## src/rtl/list_fetch_arbiter_pkg.sv

```systemverilog
// Shared types and constants for the list fetch arbiter.
// Imported by the interface, the top and the round-robin sub-module.
package list_pkg;

   typedef enum logic [1:0] {
      IDLE = 2'd0,
      CMD  = 2'd1,
      DATA = 2'd2
   } fetch_state_t;

   localparam int CMD_LEN_W  = 8;
   localparam int DBW_DEF    = 256;
   localparam int BEAT_BYTES = DBW_DEF / 8;

   function automatic int LIST_IDX_W(input int n);
      return (n < 2) ? 1 : $clog2(n);
   endfunction

endpackage

```

## src/rtl/list_fetch_arbiter_if.sv

```systemverilog
// Bus bundle between the arbiter, its DMA reader and the list caches.
// master = arbiter side, slave = environment side.
interface list_fetch_arbiter_if
   import list_pkg::*;
#(
   parameter int N   = 4,
   parameter int DBW = 256,
   parameter int AW  = 32
);
   localparam int IW = LIST_IDX_W(N);

   logic                 CFG_WE;
   logic [IW-1:0]        CFG_IDX;
   logic [AW-1:0]        CFG_ADDR;
   logic [AW-1:0]        CMD_ADDR;
   logic [CMD_LEN_W-1:0] CMD_LEN;
   logic                 CMD_VALID;
   logic                 CMD_READY;
   logic [DBW-1:0]       S_TDATA;
   logic                 S_TVALID;
   logic                 S_TREADY;
   logic                 S_TLAST;
   logic [N-1:0]         REQ;
   logic [DBW-1:0]       M_TDATA;
   logic [N-1:0]         M_TVALID;
   logic [3:0]           M_TDEST;
   logic                 ERR;

   modport master (
      input  CFG_WE, CFG_IDX, CFG_ADDR,
      input  CMD_READY,
      input  S_TDATA, S_TVALID, S_TLAST,
      input  REQ,
      output CMD_ADDR, CMD_LEN, CMD_VALID,
      output S_TREADY,
      output M_TDATA, M_TVALID, M_TDEST,
      output ERR
   );

   modport slave (
      output CFG_WE, CFG_IDX, CFG_ADDR,
      output CMD_READY,
      output S_TDATA, S_TVALID, S_TLAST,
      output REQ,
      input  CMD_ADDR, CMD_LEN, CMD_VALID,
      input  S_TREADY,
      input  M_TDATA, M_TVALID, M_TDEST,
      input  ERR
   );

endinterface

```

## src/rtl/list_fetch_arbiter_rr_arbiter.sv

```systemverilog
// Combinational round-robin picker: first request strictly after last.
// Search starts at last+1 and wraps modulo N.
module rr_arbiter
   import list_pkg::*;
#(
   parameter int N  = 4,
   parameter int IW = LIST_IDX_W(N)
) (
   input  logic [N-1:0]  req_i,
   input  logic [IW-1:0] last_i,
   output logic [N-1:0]  gnt_oh_o,
   output logic [IW-1:0] gnt_idx_o,
   output logic          any_o
);

   always_comb begin
      any_o     = 1'b0;
      gnt_idx_o = '0;
      for (int k = 1; k <= N; k++) begin
         if (!any_o && req_i[(int'(last_i) + k) % N]) begin
            any_o     = 1'b1;
            gnt_idx_o = IW'((int'(last_i) + k) % N);
         end
      end
   end

   assign gnt_oh_o = any_o ? (N'(1) << gnt_idx_o) : '0;

endmodule

```

## src/rtl/list_fetch_arbiter.sv

```systemverilog
// Round-robin fetch scheduler sharing one DMA read channel among N list caches.
// Issues fixed-length bursts from per-list pointers and steers the return stream.
module list_fetch_arbiter
   import list_pkg::*;
#(
   parameter int N     = 4,
   parameter int DBW   = 256,
   parameter int AW    = 32,
   parameter int BURST = 2
) (
   input  logic                 ACLK,
   input  logic                 ARESETn,
   list_fetch_arbiter_if.master bus
);

   localparam int                   IW   = LIST_IDX_W(N);
   localparam logic [AW-1:0]        STEP = AW'(BURST * (DBW / 8));
   localparam logic [CMD_LEN_W-1:0] LEN  = CMD_LEN_W'(BURST);

   fetch_state_t         state_q, state_d;
   logic [IW-1:0]        gnt_q, gnt_d;
   logic [N-1:0]         oh_q, oh_d;
   logic [IW-1:0]        last_q, last_d;
   logic [CMD_LEN_W-1:0] beats_q, beats_d;
   logic                 err_q, err_d;

   logic [AW-1:0]        addr_q [N];
   logic [N-1:0]         en_q;

   logic [N-1:0]         elig;
   logic [N-1:0]         arb_oh;
   logic [IW-1:0]        arb_idx;
   logic                 arb_any;
   logic                 in_cmd, in_data;
   logic                 cmd_hs, dat_hs;
   logic                 cnt_end, fin;

   assign elig = bus.REQ & en_q;

   rr_arbiter #(
      .N  (N),
      .IW (IW)
   ) u_rr (
      .req_i     (elig),
      .last_i    (last_q),
      .gnt_oh_o  (arb_oh),
      .gnt_idx_o (arb_idx),
      .any_o     (arb_any)
   );

   assign in_cmd  = (state_q == CMD);
   assign in_data = (state_q == DATA);
   assign cmd_hs  = in_cmd & bus.CMD_READY;
   assign dat_hs  = in_data & bus.S_TVALID;
   assign cnt_end = (beats_q + CMD_LEN_W'(1)) == LEN;
   // A burst ends on whichever comes first: TLAST or the beat count.
   assign fin     = dat_hs & (bus.S_TLAST | cnt_end);

   always_comb begin
      state_d = state_q;
      gnt_d   = gnt_q;
      oh_d    = oh_q;
      last_d  = last_q;
      beats_d = beats_q;
      err_d   = err_q;
      unique case (state_q)
         IDLE: begin
            if (arb_any) begin
               gnt_d   = arb_idx;
               oh_d    = arb_oh;
               state_d = CMD;
            end
         end
         CMD: begin
            if (cmd_hs) begin
               beats_d = '0;
               state_d = DATA;
            end
         end
         DATA: begin
            if (dat_hs) begin
               beats_d = beats_q + CMD_LEN_W'(1);
            end
            if (fin) begin
               last_d  = gnt_q;
               state_d = IDLE;
               if (bus.S_TLAST != cnt_end) err_d = 1'b1;
            end
         end
         default: state_d = IDLE;
      endcase
   end

   always_ff @(posedge ACLK or negedge ARESETn) begin
      if (!ARESETn) begin
         state_q <= IDLE;
         gnt_q   <= '0;
         oh_q    <= '0;
         last_q  <= IW'(N - 1);
         beats_q <= '0;
         err_q   <= 1'b0;
      end else begin
         state_q <= state_d;
         gnt_q   <= gnt_d;
         oh_q    <= oh_d;
         last_q  <= last_d;
         beats_q <= beats_d;
         err_q   <= err_d;
      end
   end

   // Config write is last so it overrides a same-cycle pointer advance.
   always_ff @(posedge ACLK or negedge ARESETn) begin
      if (!ARESETn) begin
         for (int i = 0; i < N; i++) addr_q[i] <= '0;
         en_q <= '0;
      end else begin
         if (cmd_hs) addr_q[gnt_q] <= addr_q[gnt_q] + STEP;
         if (bus.CFG_WE) begin
            addr_q[bus.CFG_IDX] <= bus.CFG_ADDR;
            en_q[bus.CFG_IDX]   <= 1'b1;
         end
      end
   end

   assign bus.CMD_VALID = in_cmd;
   assign bus.CMD_ADDR  = in_cmd ? addr_q[gnt_q] : '0;
   assign bus.CMD_LEN   = LEN;
   assign bus.S_TREADY  = in_data;
   assign bus.M_TDATA   = in_data ? bus.S_TDATA : '0;
   assign bus.M_TVALID  = dat_hs ? oh_q : '0;
   assign bus.M_TDEST   = in_data ? 4'(gnt_q) : 4'd0;
   assign bus.ERR       = err_q;

endmodule

```

## src/flat_wrapper.sv

```systemverilog
// flat-port wrapper written by rule: the top's interface ports become plain ports
module list_fetch_arbiter_flat import list_pkg::*;
#(
   parameter int N     = 4,
   parameter int DBW   = 256,
   parameter int AW    = 32,
   parameter int BURST = 2
)
  (ACLK, ARESETn, bus_CFG_WE, bus_CFG_IDX, bus_CFG_ADDR, bus_CMD_READY, bus_S_TDATA, bus_S_TVALID, bus_S_TLAST, bus_REQ, bus_CMD_ADDR, bus_CMD_LEN, bus_CMD_VALID, bus_S_TREADY, bus_M_TDATA, bus_M_TVALID, bus_M_TDEST, bus_ERR);
  list_fetch_arbiter_if #(.N(N), .DBW(DBW), .AW(AW)) bus_i ();
  input  logic ACLK;
  input  logic ARESETn;
  input wire logic [$bits(bus_i.CFG_WE)-1:0] bus_CFG_WE;
  input wire logic [$bits(bus_i.CFG_IDX)-1:0] bus_CFG_IDX;
  input wire logic [$bits(bus_i.CFG_ADDR)-1:0] bus_CFG_ADDR;
  input wire logic [$bits(bus_i.CMD_READY)-1:0] bus_CMD_READY;
  input wire logic [$bits(bus_i.S_TDATA)-1:0] bus_S_TDATA;
  input wire logic [$bits(bus_i.S_TVALID)-1:0] bus_S_TVALID;
  input wire logic [$bits(bus_i.S_TLAST)-1:0] bus_S_TLAST;
  input wire logic [$bits(bus_i.REQ)-1:0] bus_REQ;
  output wire logic [$bits(bus_i.CMD_ADDR)-1:0] bus_CMD_ADDR;
  output wire logic [$bits(bus_i.CMD_LEN)-1:0] bus_CMD_LEN;
  output wire logic [$bits(bus_i.CMD_VALID)-1:0] bus_CMD_VALID;
  output wire logic [$bits(bus_i.S_TREADY)-1:0] bus_S_TREADY;
  output wire logic [$bits(bus_i.M_TDATA)-1:0] bus_M_TDATA;
  output wire logic [$bits(bus_i.M_TVALID)-1:0] bus_M_TVALID;
  output wire logic [$bits(bus_i.M_TDEST)-1:0] bus_M_TDEST;
  output wire logic [$bits(bus_i.ERR)-1:0] bus_ERR;
  assign bus_i.CFG_WE = bus_CFG_WE;
  assign bus_i.CFG_IDX = bus_CFG_IDX;
  assign bus_i.CFG_ADDR = bus_CFG_ADDR;
  assign bus_i.CMD_READY = bus_CMD_READY;
  assign bus_i.S_TDATA = bus_S_TDATA;
  assign bus_i.S_TVALID = bus_S_TVALID;
  assign bus_i.S_TLAST = bus_S_TLAST;
  assign bus_i.REQ = bus_REQ;
  assign bus_CMD_ADDR = bus_i.CMD_ADDR;
  assign bus_CMD_LEN = bus_i.CMD_LEN;
  assign bus_CMD_VALID = bus_i.CMD_VALID;
  assign bus_S_TREADY = bus_i.S_TREADY;
  assign bus_M_TDATA = bus_i.M_TDATA;
  assign bus_M_TVALID = bus_i.M_TVALID;
  assign bus_M_TDEST = bus_i.M_TDEST;
  assign bus_ERR = bus_i.ERR;
  list_fetch_arbiter #(.N(N), .DBW(DBW), .AW(AW), .BURST(BURST)) u_core (.ACLK(ACLK), .ARESETn(ARESETn), .bus(bus_i));
endmodule
```

## config.mk

```make
export PLATFORM = asap7
export DESIGN_NAME = list_fetch_arbiter_flat
export DESIGN_NICKNAME = d
export VERILOG_FILES = /design/src/rtl/list_fetch_arbiter_pkg.sv /design/src/rtl/list_fetch_arbiter_if.sv /design/src/rtl/list_fetch_arbiter_rr_arbiter.sv /design/src/rtl/list_fetch_arbiter.sv /design/src/flat_wrapper.sv
export SDC_FILE = /design/constraint.sdc
export NUM_CORES = 1
export LEC_CHECK = 0
export BUFFER_PORTS_ARGS = -buffer_cell BUFx2_ASAP7_75t_R
export CORE_ASPECT_RATIO = 0.75
export CORE_MARGIN = 2
export CORE_UTILIZATION = 49
export CORNER = BC
export CTS_CLUSTER_SIZE = 40
export DETAILED_ROUTE_END_ITERATION = 7
export PLACE_DENSITY = 0.89
export SYNTH_ARGS = -nofsm -noshare
export SYNTH_HDL_FRONTEND = slang
export SYNTH_SLANG_ARGS = --single-unit
```

## constraint.sdc

```tcl
# times in ps, capacitances in fF
create_clock -name ACLK -period 290 [get_ports ACLK]
set_input_delay 14.5 -clock ACLK [delete_from_list [all_inputs] [get_ports ACLK]]
set_output_delay 14.5 -clock ACLK [all_outputs]
set_load 0.5 [all_outputs]
```

==> key figures, run 1 <==
Run status
  – Status: complete, but fails checks
  – Failing checks: negative hold slack, negative setup slack

CTS
  – Worst-Skew Late Latency: 66 ps
  – Clk sink count: 151
  – Max Root-Sink Buffers: 2
  – CTS tree: done
  – Root Buffer: BUFx4
  – Reg clk slew, reported paths: roughly 14 ps
  – H-tree depth: 4
  – Cts bufs inserted: 17

Pwr
  – Pwr dens: 27900 nW/um^2
  – Lkg Pwr: 127 nW
  – Power Total: 0.00638 W
  – Maximum vdd drop: 13.9 mV

Setup path
  – CP Data Required Time: 276 ps
  – Slowest cell on crit path: DFFASRHQNx1
  – Crit-path max FO: 131
  – Worst-path cell chain: BUFx3 -> BUFx8 -> AND3x1 -> BUFx2
  – Stages on the worst setup path: 4
  – Reg-to-reg critical path startpoint: u_core.gnt_q[0]
  – CP arrival: 313 ps
  – Critical path launch point type: register
  – Critical setup path kind: reg2out
  – Type of element capturing the critical path: output port
  – Buf/Inv on CP: 3
  – CP Launch Point: u_core.state_q[0]
  – Worst reg-to-reg path cell count: 10
  – Top delay family on crit path: buffers and inverters
  – Largest stage delay, worst path: 47 ps

STA
  – Max-slew violations: 0
  – Final Hold Viols: 2
  – Setup Viol. Count Final: 99
  – Post-route setup slack: -37.6 ps
  – Tcrit/Tclk final: 113%
  – Min Hold Slack: -2.54 ps
  – Relative slew slack: 11.8%
  – Clock Skews: a little over 5 ps
  – Fmax: 3050 MHz
  – Slew of the pin with the lowest slew margin: 282 ps
  – Final min period: between 300 and 400 ps
  – RSZ-0062 raised after global routing: true
  – Setup_tns: -2330 ps

Yosys
  – Cell area after synthesis: 165 um^2
  – Flops & latches, synth: between 150 and 200
  – Synthesized instance count: approximately 1300
  – Post-synthesis simple-gate area fraction: roughly 29%
  – Top-area cell type share of the netlist area: a little over a third
  – Top cell type by total area after synthesis: DFFASRHQNx1
  – Top cells by area, synth: DFFASRHQNx1 35%, AND3x1 15%, AO222x2 5.9%
  – Largest family of logic cells by synthesized area: simple AND/OR/NAND/NOR gates
  – Distinct cells, synth: 42
  – Adder-Cell Fraction of Synth Area: 0%
  – Register area share after synthesis: 34.7%
  – Syn Area/Cell: 0.130 um^2
  – XOR/XNOR share of the synthesized area: 0.980%
  – Post-synthesis compound-gate area fraction: 25.2%
  – YS warnings: 1

Layout
  – Cell Count, Final, Fillers Out: 2213
  – Share of cells above drive strength 1: between 50 and 60%
  – Filler instances: 1677
  – Post-layout net count: 2384
  – Most frequent cells in the layout: 713 x BUFx2, 291 x AND3x1, 152 x TIEHIx1, 151 x DFFASRHQNx1, 119 x INVx1
  – Final Instance Area: roughly 230 um^2
  – N_diodes: 0
  – Post-layout util: slightly below 70%
  – Layout area overhead: 38.3%
  – Commonest non-fill, non-tap cell in the layout: BUFx2

Placed design
  – Placed instance area: 213 um^2
  – Port Buffers: 596
  – Placer congestion estimate: 0.701
  – Cell Count Post-Placement: 2058
  – DPL Wire Length: 7.99 mm

Die
  – # rows: 58
  – Die height: between 15 and 20 um
  – Die outline area: 501 um^2
  – IO Pins: 607
  – Starting Density: 49.9%
  – Core box area: between 300 and 400 um^2
  – Die width: 25.2 um

Global routing
  – Global-route wire length before repair: 12.4 mm
  – Overflow after GRT: 0
  – Vias in the first global route: around 16000
  – Largest net degree at the start of global routing: 132
  – GRT Total Usage: 21.7%

Routing
  – Routed WL per cell: between 4 and 5 um
  – 1st-iter DRT viols: 663
  – Post-route ant nets: 0
  – Detailed Routing Iterations Pass 1: 4
  – Vias per std cell: 8.34
  – Final WL: ~9.5 mm
  – Routed vias: 18500
  – Drt drc: 0

Hold path
  – HP Class: in2async

Run
  – Max Cap Violations: 0
## state kept, by name, indices dropped and copies added, names as in the netlist
name and count:
u_core.en_q 4, u_core.bus.ERR 1, u_core.oh_q 4, u_core.last_q 2, u_core.beats_q 8, u_core.gnt_q 2, u_core.state_q 2, u_core.addr_q 128
## worst reg2reg max path, stage delays in order, from the launching register on
cell and delay [ps]:
DFFASRHQNx1 43, BUFx6f 18, BUFx4f 20, NAND2x1 20, OA211x2 24, OA222x2 30, AND5x2 36, BUFx6f 23
AND3x1 27, OR3x1 15, OA211x2 19
## final timing paths
kind	endpoint	slack, ps
worst min register to register	u_core.en_q[2]	38
worst max register to register	u_core.addr_q[60]	0.6
max in group asynchronous	u_core.last_q[0]	203
worst min-delay path	u_core.addr_q[82]	-3
min in group ACLK	u_core.addr_q[58]	2
worst max-delay path	bus_M_TDATA[8]	-38
## cell usage after synthesis
cell         number
AND3x1          291
DFFASRHQNx1     151
INVx1           121
BUFx2           118
NAND2x1          78
OA211x2          70
AND2x2           58
AO21x1           58
AO222x2          56
NOR2x1           33
OR2x2            26
OR3x1            24
OAI21x1          22
OA21x2           21
AOI22x1          18
AO22x1           16
OA22x2           15
AOI21x1          11
AND4x1            9
AO211x2           8
AOI211x1          8
NAND3x1           8
BUFx6f            7
BUFx3             6
XOR2x2            6
OA222x2           5
AO221x1           4
AND5x2            3
AO32x1            3
BUFx12f           3
XNOR2x2           3
OAI22x1           2
AND2x4            1
AND5x1            1
AO21x2            1
AO31x2            1
BUFx4f            1
INVx2             1
NAND2x2           1
TIEHIx1           1
TIELOx1           1
XNOR2x1           1
## through the flow
step | hold slack, ps | setup WS, ps
final | -2.54 | -37.6
after global routing | 0.0795 | -1.04
after CTS | 0.620 | 0.160
after detailed placement | 25.4 | 3.81
after global placement | 25.4 | 5.60
after floorplan | -11.3 | 15.5
## repair_timing
item,4_1_cts,5_1_grt
hold endpoints to repair,172,0
endpoints found under the setup margin,5,125
hold buffers,117,0
resized for setup,3,13
gates cloned,0,2
setup buffers,0,4
pin swaps,0,12
## cells by family after synthesis
group,Yosys count
flops,151
simple gates,533
xor+xnor,10
compound gates,319
buf+inv,257
other cells,2
## layout make-up
| type | instances | area (um^2) | area share, % |
|---|---|---|---|
| sequential | 151 | 57.2 | 25.1 |
| tie | 161 | 7.04 | 3.09 |
| inverter | 122 | 5.39 | 2.36 |
| timing repair buffer | 769 | 58.1 | 25.4 |
| clock inverter | 8 | 0.671 | 0.294 |
| multi-input combinational | 862 | 91.7 | 40.2 |
| tap | 116 | 3.38 | 1.48 |
| clock buffer | 24 | 4.78 | 2.10 |
## routing by layer
metal  track usage, %  wire [um]  up-vias
M7                  0          0        -
M6              0.964         56        6
M5               21.7       1650       35
M4               14.5       1950      652
M3               35.4       3630     2514
M2               37.7       2210     9221
M1                  -          -     6035
## power breakdown
part / internal [W] / switching [W] / leakage, nW
Clock: 0.000477 / 0.000338 / 5.03
Sequential: 0.00124 / 0.000245 / 17.6
Combinational: 0.00193 / 0.00215 / 105
Total: 0.00364 / 0.00273 / 127
Power figures use the tool's default switching activity.
==> run 2: changes to the inputs <==
--- a/config.mk
+++ b/config.mk
@@ -13,6 +13,7 @@
 export CTS_CLUSTER_SIZE = 40
 export DETAILED_ROUTE_END_ITERATION = 7
 export PLACE_DENSITY = 0.89
+export SKIP_LAST_GASP = 1
 export SYNTH_ARGS = -nofsm -noshare
 export SYNTH_HDL_FRONTEND = slang
 export SYNTH_SLANG_ARGS = --single-unit
==> run 2 against run 1 <==
  * The flow still finishes with violations (negative hold slack, negative setup slack)
  * Clock power about the same
  * Clock skew decreased by 0.70 ps
  * Sequential share of layout area is 0.067 points higher
  * Sequential power about the same
==> key figures, run 2 (synthesis gave the netlist of run 1 again) <==
Routing
  – DR WL M3: around 3.6 mm
  – Routed WL per cell: 4.30 um
  – Final WL: 9.48 mm
  – Post-route ant nets: 0
  – Routed vias: about 19000
  – 1st-iter DRT viols: 657
  – M4 WL: 1.91 mm
  – Vias per std cell: roughly 8.4
  – Top layer used by detailed routing: M7
  – Drt drc: 0
  – DRT M2 WL: around 2.2 mm
  – Detailed Routing Iterations Pass 1: 5

STA
  – Tcrit/Tclk final: 112%
  – Relative slew slack: 13.6%
  – Fmax: a little over 3000 MHz
  – Slew of the pin with the lowest slew margin: ~280 ps
  – Final Hold Viols: 4
  – Setup Viol. Count Final: about 100
  – Max-slew violations: 0
  – Post-route setup slack: -34.9 ps
  – RSZ-0062 raised after global routing: true
  – Setup_tns: -1977 ps
  – Min Hold Slack: -3.53 ps
  – Clock Skews: 4.38 ps
  – Final min period: about 320 ps

CTS
  – Cts bufs inserted: 17
  – H-tree depth: 4
  – Root Buffer: BUFx4
  – Clk sink count: 151
  – Worst-Skew Late Latency: 65 ps
  – Max Root-Sink Buffers: 2
  – CTS tree: done
  – Reg clk slew, reported paths: 14 ps

Setup path
  – Critical path launch point type: register
  – Crit-path max FO: 131
  – Largest stage delay, worst path: 47 ps
  – Stages on the worst setup path: 4
  – CP arrival: ~310 ps
  – Worst reg-to-reg path cell count: 10
  – Buf/Inv on CP: 3
  – Critical setup path kind: reg2out
  – Type of element capturing the critical path: output port
  – Worst-path cell chain: BUFx3 -> BUFx8 -> AND3x1 -> BUFx2
  – Top delay family on crit path: buffers and inverters
  – Slowest cell on crit path: DFFASRHQNx1
  – CP Data Required Time: 276 ps

Layout
  – Post-layout util: 68.8%
  – Commonest non-fill, non-tap cell in the layout: BUFx2
  – Layout area overhead: 37.9%
  – Seq. cell area: 57.2 um^2
  – Filler instances: 1685
  – N_diodes: 0
  – Largest register by flop count: u_core.addr_q
  – Largest regs: u_core.addr_q: 128 flops, u_core.beats_q: 8 flops
  – Max reg flops: 128
  – Most frequent cells in the layout: 707 x BUFx2, 291 x AND3x1, 152 x TIEHIx1, 151 x DFFASRHQNx1, 119 x INVx1
  – Share of cells above drive strength 1: 51.4%
  – Multi-input gate area: 91.5 um^2
  – Post-layout net count: 2378

Placed design
  – Pre-CTS setup slack: 3.81 ps
  – DPL Wire Length: 7.99 mm
  – Placer congestion estimate: approximately 0.70
  – Port Buffers: approximately 600

Pwr
  – Clk pwr share: 12.8%
  – Lkg Pwr: between 100 and 150 nW
  – Cell internal pwr: 0.00363 W
  – Flop pwr share: 23.3%
  – Pwr dens: 27900 nW/um^2
  – Comb power frac: 63.9%
  – Switching Share: between 40 and 50%
  – Sw power: approximately 0.0027 W
  – Maximum vdd drop: 14.0 mV
  – Power Total: 0.00635 W

Hold path
  – HP Class: in2async

Die
  – Die width: 25.2 um
  – Die outline area: roughly 500 um^2
  – Core box area: 331 um^2
  – # rows: 58
  – Starting Density: 49.9%
  – IO Pins: 607
  – Die height: 19.9 um

Global routing
  – Largest net degree at the start of global routing: roughly 130
  – Global-route wire length before repair: 12.3 mm
  – Overflow after GRT: 0
  – GRT Total Usage: 21.6%
  – Vias in the first global route: 15900

Run status
  – Failing checks: negative hold slack, negative setup slack
  – Status: complete, but fails checks

Run
  – Max Cap Violations: 0
==> run 2: changes by cell type in the layout (fill, tap and decap cells not counted) <==
cell | before | now
AND2x2 | 57 | 58
AND2x4 | 2 | 1
NAND2x1 | 76 | 78
BUFx2 | 713 | 707
NAND2x2 | 3 | 1
==> run 2: power by group through the flow <==
stage                     registers (W)  clock network (W)  logic (W)
after floorplan                 0.00145                  0    0.00296
after global placement          0.00148                  0    0.00379
after detailed placement        0.00149                  0    0.00384
after CTS                       0.00147           0.000806    0.00391
after global routing            0.00149           0.000832    0.00414
final                           0.00148           0.000813    0.00406
==> run 2: path summary, 6_finish.rpt <==
| kind | from | to | slack [ps] |
|---|---|---|---|
| worst min register to register | u_core.en_q[2] | u_core.en_q[2] | 38 |
| min in group ACLK | bus_CMD_READY | u_core.state_q[0] | 2 |
| max in group asynchronous | ARESETn | u_core.last_q[0] | 199 |
| worst max-delay path | u_core.state_q[0] | bus_M_TDATA[8] | -35 |
| worst max register to register | u_core.gnt_q[0] | u_core.addr_q[23] | 0.9 |
| worst min-delay path | ARESETn | u_core.addr_q[114] | -4 |
==> run 2: final cells by class <==
type,count,area share [%]
timing repair buffer,763,25.3
clock buffer,24,2.10
multi-input combinational,862,40.2
tie,161,3.09
sequential,151,25.1
inverter,122,2.37
tap,116,1.49
clock inverter,8,0.295
==> run 2: timing repair <==
action,in CTS,in global routing
hold buffers,111,0
pin swaps,0,10
resized for setup,2,11
cloned,0,2
endpoints found under the setup margin,5,121
setup buffers,0,4
endpoints found under the hold margin,172,0
==> run 2: tightest hold or removal path, cell delays in order <==
cell    delay, ps
BUFx2          10
BUFx2          11
BUFx2          12
BUFx3          15
BUFx6f         19
==> run 2: through the flow <==
step,cells,instance area (um^2)
after floorplan,1431,172
after global placement,2058,213
after detailed placement,2058,213
after CTS,2201,227
after global routing,2207,228
final,2207,228
==> run 2: metal layers <==
metal	vias to the layer above	global-route usage (%)
M1	6023	-
M2	9356	37.7
M3	2540	35.7
M4	657	14.3
M5	34	21.0
M6	8	0.964
M7	-	0
==> run 3: changes to the inputs <==
--- a/config.mk
+++ b/config.mk
@@ -8,11 +8,11 @@
 export BUFFER_PORTS_ARGS = -buffer_cell BUFx2_ASAP7_75t_R
 export CORE_ASPECT_RATIO = 0.75
 export CORE_MARGIN = 2
-export CORE_UTILIZATION = 49
+export CORE_UTILIZATION = 45
 export CORNER = BC
 export CTS_CLUSTER_SIZE = 40
 export DETAILED_ROUTE_END_ITERATION = 7
-export PLACE_DENSITY = 0.89
+export PLACE_DENSITY = 0.83
 export SKIP_LAST_GASP = 1
 export SYNTH_ARGS = -nofsm -noshare
 export SYNTH_HDL_FRONTEND = slang
==> run 3 against run 2 <==
  * The flow finishes with violations (negative setup slack)
  * Cell count down 0.27%
  * Fmax down 1.6%
  * Core utilization down 4.6 points
  * Largest power group unchanged
  * Highest routed layer unchanged
  * Cell area up 0.70%
  * Sequential cell count unchanged
==> key figures, run 3 (synthesis gave the netlist of run 1 again) <==
Pwr
  – Power Total: about 0.0066 W
  – Flop pwr share: 22.5%
  – Sw power: 0.00277 W
  – Lkg Pwr: 129 nW
  – Comb power frac: 62.3%
  – Maximum vdd drop: around 13 mV
  – Pwr dens: 28600 nW/um^2
  – Clk pwr share: between 10% and 20%
  – Switching Share: 42.3%
  – Cell internal pwr: 0.00379 W

Setup path
  – Reg-to-Reg End: u_core.addr_q[124]
  – Critical path launch point type: register
  – Termination of the worst setup path: bus_M_TDATA[45]
  – Type of element capturing the critical path: output port
  – Worst reg-to-reg path cell count: 10
  – R2R Setup Slk: -1 ps
  – CP Data Required Time: 276 ps
  – Reg-to-reg critical path startpoint: u_core.gnt_q[0]
  – CP Launch Point: u_core.state_q[1]
  – CP arrival: approximately 320 ps
  – Crit-path max FO: 161
  – Critical setup path kind: reg2out

Hold path
  – HP Class: in2async

STA
  – Fmax: around 3000 MHz
  – Max-slew violations: 0
  – Relative slew slack: about 2.6%
  – Setup_tns: -3296 ps
  – Post-route setup slack: -40.3 ps
  – Slew of the pin with the lowest slew margin: between 300 and 400 ps
  – RSZ-0062 raised after global routing: true
  – Final min period: 330 ps
  – Tcrit/Tclk final: 114%
  – Clock Skews: 5.97 ps
  – Final Hold Viols: 0
  – Setup Viol. Count Final: 141

Global routing
  – Vias in the first global route: between 15000 and 20000
  – Global-route wire length before repair: 12.2 mm
  – Overflow after GRT: 0
  – Largest net degree at the start of global routing: about 170
  – GRT Total Usage: 19.7%

Routing
  – Drt drc: 0
  – 1st-iter DRT viols: 779
  – Routed vias: around 19000
  – Routed WL per cell: 4.27 um
  – Vias per std cell: about 8.5
  – Post-route ant nets: 0
  – Final WL: 9.40 mm
  – Detailed Routing Iterations Pass 1: 5

Layout
  – Max reg flops: 128
  – Most frequent cells in the layout: 698 x BUFx2, 290 x AND3x1, 152 x TIEHIx1, 151 x DFFASRHQNx1, 120 x INVx1
  – N_diodes: 0
  – Layout area overhead: 38.9%
  – Commonest non-fill, non-tap cell in the layout: BUFx2
  – Share of cells above drive strength 1: 51.2%
  – Largest regs: u_core.addr_q: 128 flops, u_core.beats_q: 8 flops
  – Post-layout net count: 2370
  – Largest register by flop count: u_core.addr_q
  – Cell Count, Final, Fillers Out: 2201

Die
  – # rows: 60
  – Die outline area: 538 um^2
  – Die height: 20.6 um
  – Die width: 26.1 um
  – Core box area: between 300 and 400 um^2
  – IO Pins: just over 600
  – Starting Density: 46.3%

Run status
  – Status: complete, but fails checks
  – Failing checks: negative setup slack

Placed design
  – Cell Count Post-Placement: 2062
  – DPL Wire Length: about 7.8 mm
  – Port Buffers: 596
  – Placer congestion estimate: 0.774

CTS
  – Max Root-Sink Buffers: 2
  – Clk sink count: 151
  – CTS tree: done
  – Reg clk slew, reported paths: ~10 ps
  – Root Buffer: BUFx8
  – Cts bufs inserted: 17
  – Worst-Skew Late Latency: approximately 60 ps
  – H-tree depth: 4

Run
  – Max Cap Violations: 0
-- run 3: cell count changes in the layout (fill, tap and decap cells not counted), sizes merged --
cell / delta
INV: +1
BUF: -12
AND5: +1
-- run 3: power groups by stage --
| stage | clock network [W] | registers [W] | logic, W |
|---|---|---|---|
| 6_report | 0.000997 | 0.00148 | 0.00409 |
| 5_1_grt | 0.00102 | 0.00149 | 0.00416 |
| 4_1_cts | 0.000993 | 0.00147 | 0.00393 |
| 3_5_place_dp | 0 | 0.00148 | 0.00386 |
| 3_3_place_gp | 0 | 0.00148 | 0.00381 |
| 2_1_floorplan | 0 | 0.00145 | 0.00296 |
-- run 3: per-layer routing --
metal	routed length [um]	part of all wire, %	GRT usage, %
M2	2250	24	34.6
M3	3830	41	33.9
M4	1930	20	13.3
M5	1320	14	16.7
M6	30	0.32	0.563
M7	45	0.48	0.818
-- run 3: how the worst min path moves through the flow --
stage	from	endpoint	slack, ps	depth (start not counted)
after global routing	bus_CFG_ADDR[14]	u_core.addr_q[110]	0.3	4
after detailed placement	bus_CFG_ADDR[3]	u_core.addr_q[35]	34	2
after floorplan	ARESETn	u_core.last_q[0]	-11	0
final	ARESETn	u_core.addr_q[46]	1	4
after CTS	bus_CFG_ADDR[31]	u_core.addr_q[31]	0.5	5
after global placement	bus_CFG_ADDR[3]	u_core.addr_q[99]	34	2
-- run 3: worst max-delay path, cell delays in order, from the launching register on --
cell and delay (ps):
DFFASRHQNx1 47, INVx3 16, BUFx8 30, AND3x1 48, BUFx2 17
-- run 3: through the flow --
| stage | instance area [um^2] | hold WS, ps | utilization (%) | setup slack (ps) |
|---|---|---|---|---|
| final | 229 | 1.30 | 64.2 | -40.3 |
| after global routing | 229 | 0.305 | 64.2 | -2.93 |
| after CTS | 227 | 0.451 | 63.6 | -1.15 |
| after detailed placement | 213 | 34.0 | 59.7 | -2.30 |
| after global placement | 213 | 33.6 | 59.7 | 0.488 |
| after floorplan | 172 | -11.3 | - | 15.5 |
-- run 3: final cells by class --
| type | instances | area [um^2] |
|---|---|---|
| flip-flops and latches | 151 | 57.2 |
| tie cells | 161 | 7.04 |
| repair buffers | 754 | 57.1 |
| well taps | 120 | 3.50 |
| clock inverters | 9 | 0.802 |
| inverters | 122 | 5.39 |
| multi-input cells | 863 | 92.0 |
| clock buffers | 21 | 6.08 |
| fillers | 1915 | 128 |
-- run 3: what timing repair did --
action | CTS | global route
endpoints found under the setup margin | 18 | 177
endpoints found under the hold margin | 181 | 16
setup buffers | 0 | 5
gates resized for setup | 4 | 16
pin swaps | 0 | 3
cloned | 0 | 3
hold buffers | 96 | 6
